<file path="src/rtl/base_and_or_reg.sv">
`default_nettype none
// ============================================================================
//  Module   : base_and_or_reg
//  Purpose  : Registered bitwise logic unit. Each rising clk edge captures
//             either aIn & bIn or aIn | bIn, chosen by two one-hot mode
//             strobes. The captured result and a flag naming its operation
//             are the only state in the block.
//  Ports    :
//    clk    in   1      sole clock, rising edge
//    rst_n  in   1      asynchronous active-low reset
//    aIn    in   WIDTH  operand A
//    bIn    in   WIDTH  operand B
//    doAnd  in   1      request AND
//    doOr   in   1      request OR
//    isAnd  out  1      registered, 1 when out holds an AND result
//    out    out  WIDTH  registered result
//  Revision : 1.0 - initial release
// ============================================================================
module base_and_or_reg #(
    parameter int WIDTH = 4
) (
    input  logic             clk,
    input  logic             rst_n,
    input  logic [WIDTH-1:0] aIn,
    input  logic [WIDTH-1:0] bIn,
    input  logic             doAnd,
    input  logic             doOr,
    output logic             isAnd,
    output logic [WIDTH-1:0] out
);

    logic             w_sel_and;
    logic             w_sel_or;
    logic [WIDTH-1:0] w_next;

    logic             r_is_and;
    logic [WIDTH-1:0] r_out;

    // Only the two exact one-hot codes select an operation; idle (00) and
    // the conflicting request (11) both fall through to an all-zero result.
    assign w_sel_and = doAnd & ~doOr;
    assign w_sel_or  = ~doAnd & doOr;

    assign w_next = ({WIDTH{w_sel_and}} & (aIn & bIn))
                  | ({WIDTH{w_sel_or}}  & (aIn | bIn));

    always_ff @(posedge clk or negedge rst_n) begin
        if (!rst_n) begin
            r_out    <= '0;
            r_is_and <= 1'b0;
        end else begin
            r_out    <= w_next;
            r_is_and <= w_sel_and;
        end
    end

    assign out   = r_out;
    assign isAnd = r_is_and;

endmodule
`default_nettype wire

</file>
<file path="config.mk">
export PLATFORM = asap7
export DESIGN_NAME = base_and_or_reg
export DESIGN_NICKNAME = d
export VERILOG_FILES = /design/src/rtl/base_and_or_reg.sv
export SDC_FILE = /design/constraint.sdc
export NUM_CORES = 1
export LEC_CHECK = 0
export BUFFER_PORTS_ARGS = -buffer_cell BUFx2_ASAP7_75t_R
export CAP_MARGIN = 20
export CELL_PAD_IN_SITES_DETAIL_PLACEMENT = 0
export CELL_PAD_IN_SITES_GLOBAL_PLACEMENT = 1
export CORE_AREA = 1 1 5.1 5.3
export CORNER = WC
export CTS_BUF_LIST = BUFx8_ASAP7_75t_R
export DETAILED_ROUTE_END_ITERATION = 8
export DIE_AREA = 0 0 6.1 6.3
export GPL_ROUTABILITY_DRIVEN = 1
export PLACE_DENSITY = 0.64
export SYNTH_ARGS = -nofsm -noshare
export SYNTH_HDL_FRONTEND = slang
export SYNTH_SLANG_ARGS = --single-unit
</file>
<file path="constraint.sdc">
# times in ps, capacitances in fF
create_clock -name clk -period 125 [get_ports clk]
set_input_delay 12.5 -clock clk [delete_from_list [all_inputs] [get_ports clk]]
set_output_delay 12.5 -clock clk [all_outputs]
set_load 1 [all_outputs]
</file>
==> results.yml, run 1 <==
run_status:
  outcome: "finished, violations left"
  violations: "negative setup slack"
logic_synthesis:
  ys_async_sr_fraction_pct: 100
  synth_common_cells: "DFFASRHQNx1 (5), INVx1 (5), AND4x1 (4), AO21x2 (4), OR2x2 (4)"
  synth_compound_area_share_pct: 11.4
  synth_simple_gate_area_share_pct: 26.0
  syn_area_um2: 3.59
  synth_top_area_share_pct: 52.8
  synth_cell_type_count: 9
  synth_xor_area_share_pct: 0
  syn_area_per_cell_um2: 0.138
  yosysWarnings: 1
  synth.area.top_cells: "DFFASRHQNx1 (53%), AND4x1 (11%), AO21x2 (11%), OR2x2 (9.8%), INVx1 (6.1%)"
  syn_inst: 26
  ys_ff_latch: 5
  synth.largest_area_cell: "DFFASRHQNx1"
  synth_fa_ha_area_share_pct: 0
  synth_ff_type: "DFFASRHQNx1"
  ys_seq_area_share_pct: 52.8
  synth_comb_area_leader: "simple AND/OR/NAND/NOR gates"
die:
  initial_core_util_pct: 21.9
  io_pins: 17
  core_um2: 16.4
  dieArea_um2: 38.4
  die-width_um: 6.10
  dieHeight_um: 6.30
  rows: 15
drt:
  vias_per_cell: 3.40
  route.m4.wl_um: 18
  drt_iter0_drc: 0
  first_pass_iters: 1
  wl_um: 66
  m2_length_um: 20
  dr_total_vias: 289
  drc: 0
  routedWlPerCell_um: 0.776
  postRouteAntennaNets: 0
  dr_wl_m3_um: 23
worst_setup_path:
  path_class: "flop to primary output"
  cp-startpoint: "out[1]$_DFF_PN0_"
  required_ps: 113
  start_kind: "flop"
  cp.arrival_ps: 183
  crit_path_max_fanout: 1
  critPathCaptureType: "primary output"
placed_design:
  placed_cells_incl_taps: 76
  io_buffers: 16
  place_hpwl_um: 59
  place.gp.congestion: 0.472
final_layout:
  num-nets-final: 68
  n_antenna_cell: 0
  stdcell_count: 85
  syn_to_final_growth_pct: 89.8
  drive_above_1_share_pct: 61.8
  fin_util_pct: 41.5
clocking:
  cts_buffer_depth: 2
  clkSlewWorstSetupHoldPaths_ps: 14
  htreeDepth: 1
  cts_tree: "built"
  cts_buffers: 3
  numClockSinks: 5
  cts_root_buffer: "BUFx8"
  cts_setup_buffers: 0
hold_path:
  hp-class: "primary input to flop"
  holdPathEnd: "out[2]$_DFF_PN0_"
  holdCritStartpoint: "aIn[2]"
  hold_depth: 3
global_route:
  grt_overflow: 0
  grt_use_total_pct: 2.70
  grt_pass1_wl_um: 124
  grt_max_degree: 7
  grt_pass1_vias: 331
pwr:
  power.total_w: 0.000131
  p_leak_nw: 69.0
  vdd_ir_drop_max_mv: 4.82
  pwr_density_cell_nw_per_um2: 19300
timing:
  finalHoldViolCount: 0
  drv_slew: 0
  finalWorstSetupSlack_ps: -70.9
  relSlewSlack_pct: 86.9
  worst_pin_slew_ps: 42.1
  fin_crit_ps: 196
  finalSetupViolCount: 5
  fin_crit_sh_pct: 157
  max_clock_freq_ghz: 5.10
  grt_setup_unrepaired: "yes"
  finalSetupTns_ps: -353
flow_run:
  drv_cap: 0
-- per-layer routing --
layer / GRT usage (%) / share of wire (%)
M5: 2.94 / 6.1
M7: 0 / 0
M2: 4.34 / 30
M3: 3.58 / 35
M6: 0 / 0
M4: 3.10 / 27
-- worst max path at each step --
stage,end,slack [ps],cells after the start
6_report,out[1],-71,2
3_3_place_gp,out[2]$_DFF_PN0_,-34,4
2_1_floorplan,out[0]$_DFF_PN0_,6,3
5_1_grt,out[3],-77,2
4_1_cts,out[1],-72,2
3_5_place_dp,out[0]$_DFF_PN0_,-34,4
-- cell usage in the layout, fill, tap and decap left out, drive strengths merged --
cell	synthesis	final
AND2	1	1
AND4	4	4
AO21	4	4
BUF	0	24
DFFASRHQN	5	5
INV	6	7
NOR2	1	1
OR2	4	4
TIEHI	1	5
-- critical path, stage by stage, from the launching register on --
cell and delay (ps):
DFFASRHQNx1 82, INVx1 17, BUFx3 26
-- metrics by stage --
step,setup WS (ps),hold WS [ps],area (µm²)
3_3_place_gp,-33.7,9.55,5.80
6_report,-70.9,12.1,6.81
4_1_cts,-72.2,12.0,6.81
5_1_grt,-76.9,13.6,6.81
3_5_place_dp,-34.0,9.57,5.80
2_1_floorplan,5.74,-15.7,3.76
-- cell type report --
class                      count  area, µm²
clock buffer                   3      0.525
fill                          93       9.59
sequential                     5       1.90
tap                           30      0.875
clock inverter                 1     0.0437
inverter                       6      0.306
tie                            5      0.219
multi-input combinational     14       1.34
timing repair buffer          21       1.60
-- power breakdown --
part	total, W	switching, W	leakage (nW)	internal, W
registers	0.0000296	0.000000616	10.7	0.0000290
clock network	0.0000804	0.0000160	10.3	0.0000644
logic	0.0000211	0.00000833	48.0	0.0000127
total	0.000131	0.0000249	69.0	0.000106
-- flip-flops by register name, summed over array words and instances (netlist names) --
signal and flops:
out 4, isAnd 1
-- kinds of logic after synthesis --
kind of cell / count (synthesis)
simple gates: 10
buf+inv: 6
flops: 5
compound gates: 4
other cells: 1
-- repair_timing --
action	CTS	global route
endpoints found under the setup margin	5	5
gates resized for setup	5	0
hold buffers	5	0
endpoints found under the hold margin	6	0
(Power assumes the default switching activity.)
==> inputs of run 2 (changes only) <==
--- a/config.mk
+++ b/config.mk
@@ -15,7 +15,7 @@
 export DETAILED_ROUTE_END_ITERATION = 8
 export DIE_AREA = 0 0 6.1 6.3
 export GPL_ROUTABILITY_DRIVEN = 1
-export PLACE_DENSITY = 0.64
+export PLACE_DENSITY_LB_ADDON = 0.1
 export SYNTH_ARGS = -nofsm -noshare
 export SYNTH_HDL_FRONTEND = slang
 export SYNTH_SLANG_ARGS = --single-unit
==> results.yml, run 2 (synthesis results as in run 1) <==
global_route:
  grt_overflow: 0
  grt_pass1_vias: 346
  grt_pass1_wl_um: 131
  grt_use_total_pct: 2.79
  grt_max_degree: 7
worst_setup_path:
  cp.arrival_ps: 184
  cp_slowest_stage_delay_ps: 83
  start_kind: "flop"
  crit_slowest_cell: "DFFASRHQNx1"
  cp_top_family: "flip-flops"
  crit_path_max_fanout: 1
  crit_buf_inv: 2
  required_ps: 113
  critPathCaptureType: "primary output"
  crit_cells: 2
  path_class: "flop to primary output"
  path_cells: "INVx1 -> BUFx3"
drt:
  routedWlPerCell_um: 0.776
  vias_per_cell: 3.49
  postRouteAntennaNets: 0
  first_pass_iters: 3
  drc: 0
  wl_um: 66
  drt_iter0_drc: 5
  dr_total_vias: 297
pwr:
  pwr-share-seq_pct: 22.6
  power_frac_clock_pct: 61.2
  p_comb_share_pct: 16.2
  internal_power_w: 0.000106
  vdd_ir_drop_max_mv: 4.40
  netSwitchingFraction_pct: 19.0
  switchingPower_w: 0.0000250
  pwr_density_cell_nw_per_um2: 19300
  p_leak_nw: 69.0
clocking:
  numClockSinks: 5
  cts_buffer_depth: 2
  htreeDepth: 1
  cts_buffers: 3
  cts_setup_buffers: 0
  cts_tree: "built"
  clkSlewWorstSetupHoldPaths_ps: 14
  cts_root_buffer: "BUFx8"
die:
  die-width_um: 6.10
  dieArea_um2: 38.4
  dieHeight_um: 6.30
  core_um2: 16.4
  initial_core_util_pct: 21.9
  io_pins: 17
  rows: 15
final_layout:
  drive_above_1_share_pct: 61.8
  final_common_cell: "BUFx2"
  mostFrequentLayoutCells: "BUFx2 (16), INVx1 (6), DFFASRHQNx1 (5), TIEHIx1 (5), BUFx3 (5)"
  largest_reg_flops: 4
  syn_to_final_growth_pct: 89.8
  num-nets-final: 68
  fillers: 95
  fin_util_pct: 41.5
  n_antenna_cell: 0
placed_design:
  io_buffers: 16
  place_hpwl_um: 60.1
  pre_cts_slack_ps: -33.9
  place.gp.congestion: 0.476
timing:
  finalWorstSetupSlack_ps: -71.8
  finalSetupTns_ps: -356
  fin_crit_sh_pct: 157
  drv_slew: 0
  fin_crit_ps: 197
  grt_setup_unrepaired: "yes"
  max_clock_freq_ghz: 5.08
  finalHoldViolCount: 0
  whs_ps: 11.9
  finalSetupViolCount: 5
  relSlewSlack_pct: 86.9
  worst_pin_slew_ps: 42.0
run_status:
  outcome: "finished, violations left"
  violations: "negative setup slack"
hold_path:
  hp-class: "primary input to flop"
  hold_depth: 3
flow_run:
  drv_cap: 0
-- run 2: cell counts in the layout (fill, tap and decap cells not counted) --
No cell type changed its count.
-- run 2: worst paths after layout --
check / slack, ps / end / startpoint
worst max-delay path: -72 / out[2] / out[2]$_DFF_PN0_
worst min-delay path: 12 / out[3]$_DFF_PN0_ / aIn[3]
max in group asynchronous: 94 / out[2]$_DFF_PN0_ / rst_n
min in group asynchronous: 17 / out[0]$_DFF_PN0_ / rst_n
-- run 2: layout make-up --
class / count / area, µm² / share of cell area (%)
flip-flops and latches: 5 / 1.90 / 27.8
repair buffers: 21 / 1.60 / 23.6
multi-input cells: 14 / 1.34 / 19.7
well taps: 30 / 0.875 / 12.8
clock buffers: 3 / 0.525 / 7.71
inverters: 6 / 0.306 / 4.50
tie cells: 5 / 0.219 / 3.21
clock inverters: 1 / 0.0437 / 0.642
-- run 2: power by group through the flow --
stage / sequential, W / combinational, W / clock [W]
finish: 0.0000297 / 0.0000212 / 0.0000803
global route: 0.0000298 / 0.0000226 / 0.0000836
CTS: 0.0000297 / 0.0000214 / 0.0000812
detailed placement: 0.0000301 / 0.0000184 / 0
global placement: 0.0000301 / 0.0000182 / 0
floorplan: 0.0000300 / 0.00000869 / 0
-- run 2: layer usage --
layer  routed length (µm)  GRT usage [%]
M7                      0              0
M6                      0              0
M5                      4           2.61
M4                     16           3.10
M3                     25           4.31
M2                     20           4.23
-- run 2: what timing repair did --
action,CTS,global route
gates cloned,0,0
setup endpoints to repair,5,5
hold endpoints to repair,6,0
hold buffers,5,0
resized for setup,5,0
-- run 2: per-stage QoR --
step / instances / instance area [µm²] / power (W)
after floorplan: 30 / 3.76 / 0.0000387
after global placement: 76 / 5.80 / 0.0000483
after detailed placement: 76 / 5.80 / 0.0000485
after CTS: 85 / 6.81 / 0.000132
after global routing: 85 / 6.81 / 0.000136
final: 85 / 6.81 / 0.000131
-- run 2: worst min-delay path: stages --
cell    delay, ps
BUFx2          24
AND4x1         24
AO21x2         29
==> inputs of run 3 (changes only) <==
--- a/config.mk
+++ b/config.mk
@@ -9,11 +9,11 @@
 export CAP_MARGIN = 20
 export CELL_PAD_IN_SITES_DETAIL_PLACEMENT = 0
 export CELL_PAD_IN_SITES_GLOBAL_PLACEMENT = 1
-export CORE_AREA = 1 1 5.1 5.3
+export CORE_AREA = 3 3 7.1 7.3
 export CORNER = WC
 export CTS_BUF_LIST = BUFx8_ASAP7_75t_R
 export DETAILED_ROUTE_END_ITERATION = 8
-export DIE_AREA = 0 0 6.1 6.3
+export DIE_AREA = 0 0 10.1 10.3
 export GPL_ROUTABILITY_DRIVEN = 1
 export PLACE_DENSITY_LB_ADDON = 0.1
 export SYNTH_ARGS = -nofsm -noshare
==> constraint.sdc (replaced) <==
# times in ps, capacitances in fF
create_clock -name clk -period 195 [get_ports clk]
set_input_delay 19.5 -clock clk [delete_from_list [all_inputs] [get_ports clk]]
set_output_delay 19.5 -clock clk [all_outputs]
set_load 1 [all_outputs]
==> results.yml, run 3 (synthesis results as in run 1) <==
drt:
  dr_total_vias: 287
  wl_um: 97
  routedWlPerCell_um: 1.18
  first_pass_iters: 2
  postRouteAntennaNets: 0
  vias_per_cell: 3.50
  drt_iter0_drc: 8
  drc: 0
timing:
  finalWorstSetupSlack_ps: -9.27
  max_clock_freq_ghz: 4.90
  finalSetupViolCount: 5
  grt_setup_unrepaired: "yes"
  relSlewSlack_pct: 86.6
  fin_crit_sh_pct: 105
  worst_pin_slew_ps: 42.8
  drv_slew: 0
  finalHoldViolCount: 0
  fin_crit_ps: 204
final_layout:
  largest_reg_flops: 4
  drive_above_1_share_pct: 59.6
  final_common_cell: "BUFx2"
  mostFrequentLayoutCells: "BUFx2 (13), INVx1 (6), DFFASRHQNx1 (5), TIEHIx1 (5), BUFx3 (5)"
  seqCellArea_um2: 1.90
  multi_input_area_um2: 1.34
  syn_to_final_growth_pct: 83.7
  final_area_um2: 6.59
  fillers: 103
  fin_util_pct: 40.2
  num-nets-final: 65
  n_antenna_cell: 0
global_route:
  grt_pass1_wl_um: 140
  grt_max_degree: 7
  grt_pass1_vias: 281
  grt_use_total_pct: 1.24
  grt_overflow: 0
die:
  rows: 15
  dieHeight_um: 10.3
  dieArea_um2: 104
  io_pins: 17
  die-width_um: 10.1
  initial_core_util_pct: 21.9
  core_um2: 16.4
clocking:
  cts_buffer_depth: 2
  numClockSinks: 5
  cts_buffers: 3
  cts_tree: "built"
  cts_setup_buffers: 0
  htreeDepth: 1
  cts_root_buffer: "BUFx8"
  clkSlewWorstSetupHoldPaths_ps: 14
placed_design:
  place_hpwl_um: 93.1
  place.gp.congestion: 0.461
  placed_cell_area_um2: 5.80
  io_buffers: 16
  pre_cts_slack_ps: 27.6
pwr:
  netSwitchingFraction_pct: 19.4
  p_comb_share_pct: 15.4
  pwr_density_cell_nw_per_um2: 12700
  vdd_ir_drop_max_mv: 2.89
  switchingPower_w: 0.0000163
  p_leak_nw: 65.8
  power_frac_clock_pct: 61.9
  internal_power_w: 0.0000675
  pwr-share-seq_pct: 22.7
run_status:
  outcome: "finished, violations left"
  violations: "negative setup slack"
worst_setup_path:
  path_class: "flop to primary output"
  critPathCaptureType: "primary output"
  start_kind: "flop"
  required_ps: 176
  cp.arrival_ps: 185
  crit_path_max_fanout: 1
hold_path:
  hp-class: "primary input to async pin"
flow_run:
  drv_cap: 0
run 3: cell count changes in the layout (fill, tap and decap cells not counted), sizes merged:
cell / delta
BUF: -3
run 3: worst paths after layout:
kind,end,slack (ps),start
setup / recovery,out[0],-9,out[0]$_DFF_PN0_
min in group clk,isAnd$_DFF_PN0_,3,doAnd
max in group asynchronous,out[0]$_DFF_PN0_,181,rst_n
hold / removal,isAnd$_DFF_PN0_,1,rst_n
run 3: per-stage QoR:
step	cells	hold slack (ps)	power (W)	setup TNS (ps)
floorplan	30	-8.75	0.0000248	0
global placement	76	16.7	0.0000312	0
detailed placement	76	17.1	0.0000314	0
CTS	82	1.89	0.0000847	-50.0
global route	82	3.86	0.0000864	-69.7
finish	82	1.17	0.0000838	-42.7
run 3: area by class of cell:
| type | instances | share of cell area, % |
|---|---|---|
| Tie cell | 5 | 3.32 |
| Inverter | 6 | 4.65 |
| Clock inverter | 1 | 0.664 |
| Multi-Input combinational cell | 14 | 20.4 |
| Clock buffer | 3 | 7.96 |
| Sequential cell | 5 | 28.8 |
| Tap cell | 30 | 13.3 |
| Timing Repair Buffer | 18 | 21.0 |
run 3: critical path, cell delays in order, from the launching register on:
cell and delay (ps):
DFFASRHQNx1 83, INVx1 18, BUFx3 27
run 3: per-layer routing:
metal	GRT usage (%)	up-vias	wire length, µm
M6	0	0	0
M1	-	129	-
M2	1.41	130	24
M3	1.28	20	24
M4	2.36	8	38
M7	0	-	0
M5	1.56	0	10
run 3: timing repair:
action,in CTS,in global routing
endpoints found under the hold margin,5,0
gates resized for setup,5,0
endpoints found under the setup margin,5,5
hold buffers,2,0
run 3: power groups by stage:
stage                     sequential [W]  clock [W]  combinational [W]
after floorplan                0.0000193          0         0.00000558
after global placement         0.0000193          0          0.0000119
after detailed placement       0.0000193          0          0.0000121
after CTS                      0.0000190  0.0000524          0.0000132
after global routing           0.0000191  0.0000535          0.0000138
final                          0.0000190  0.0000519          0.0000129
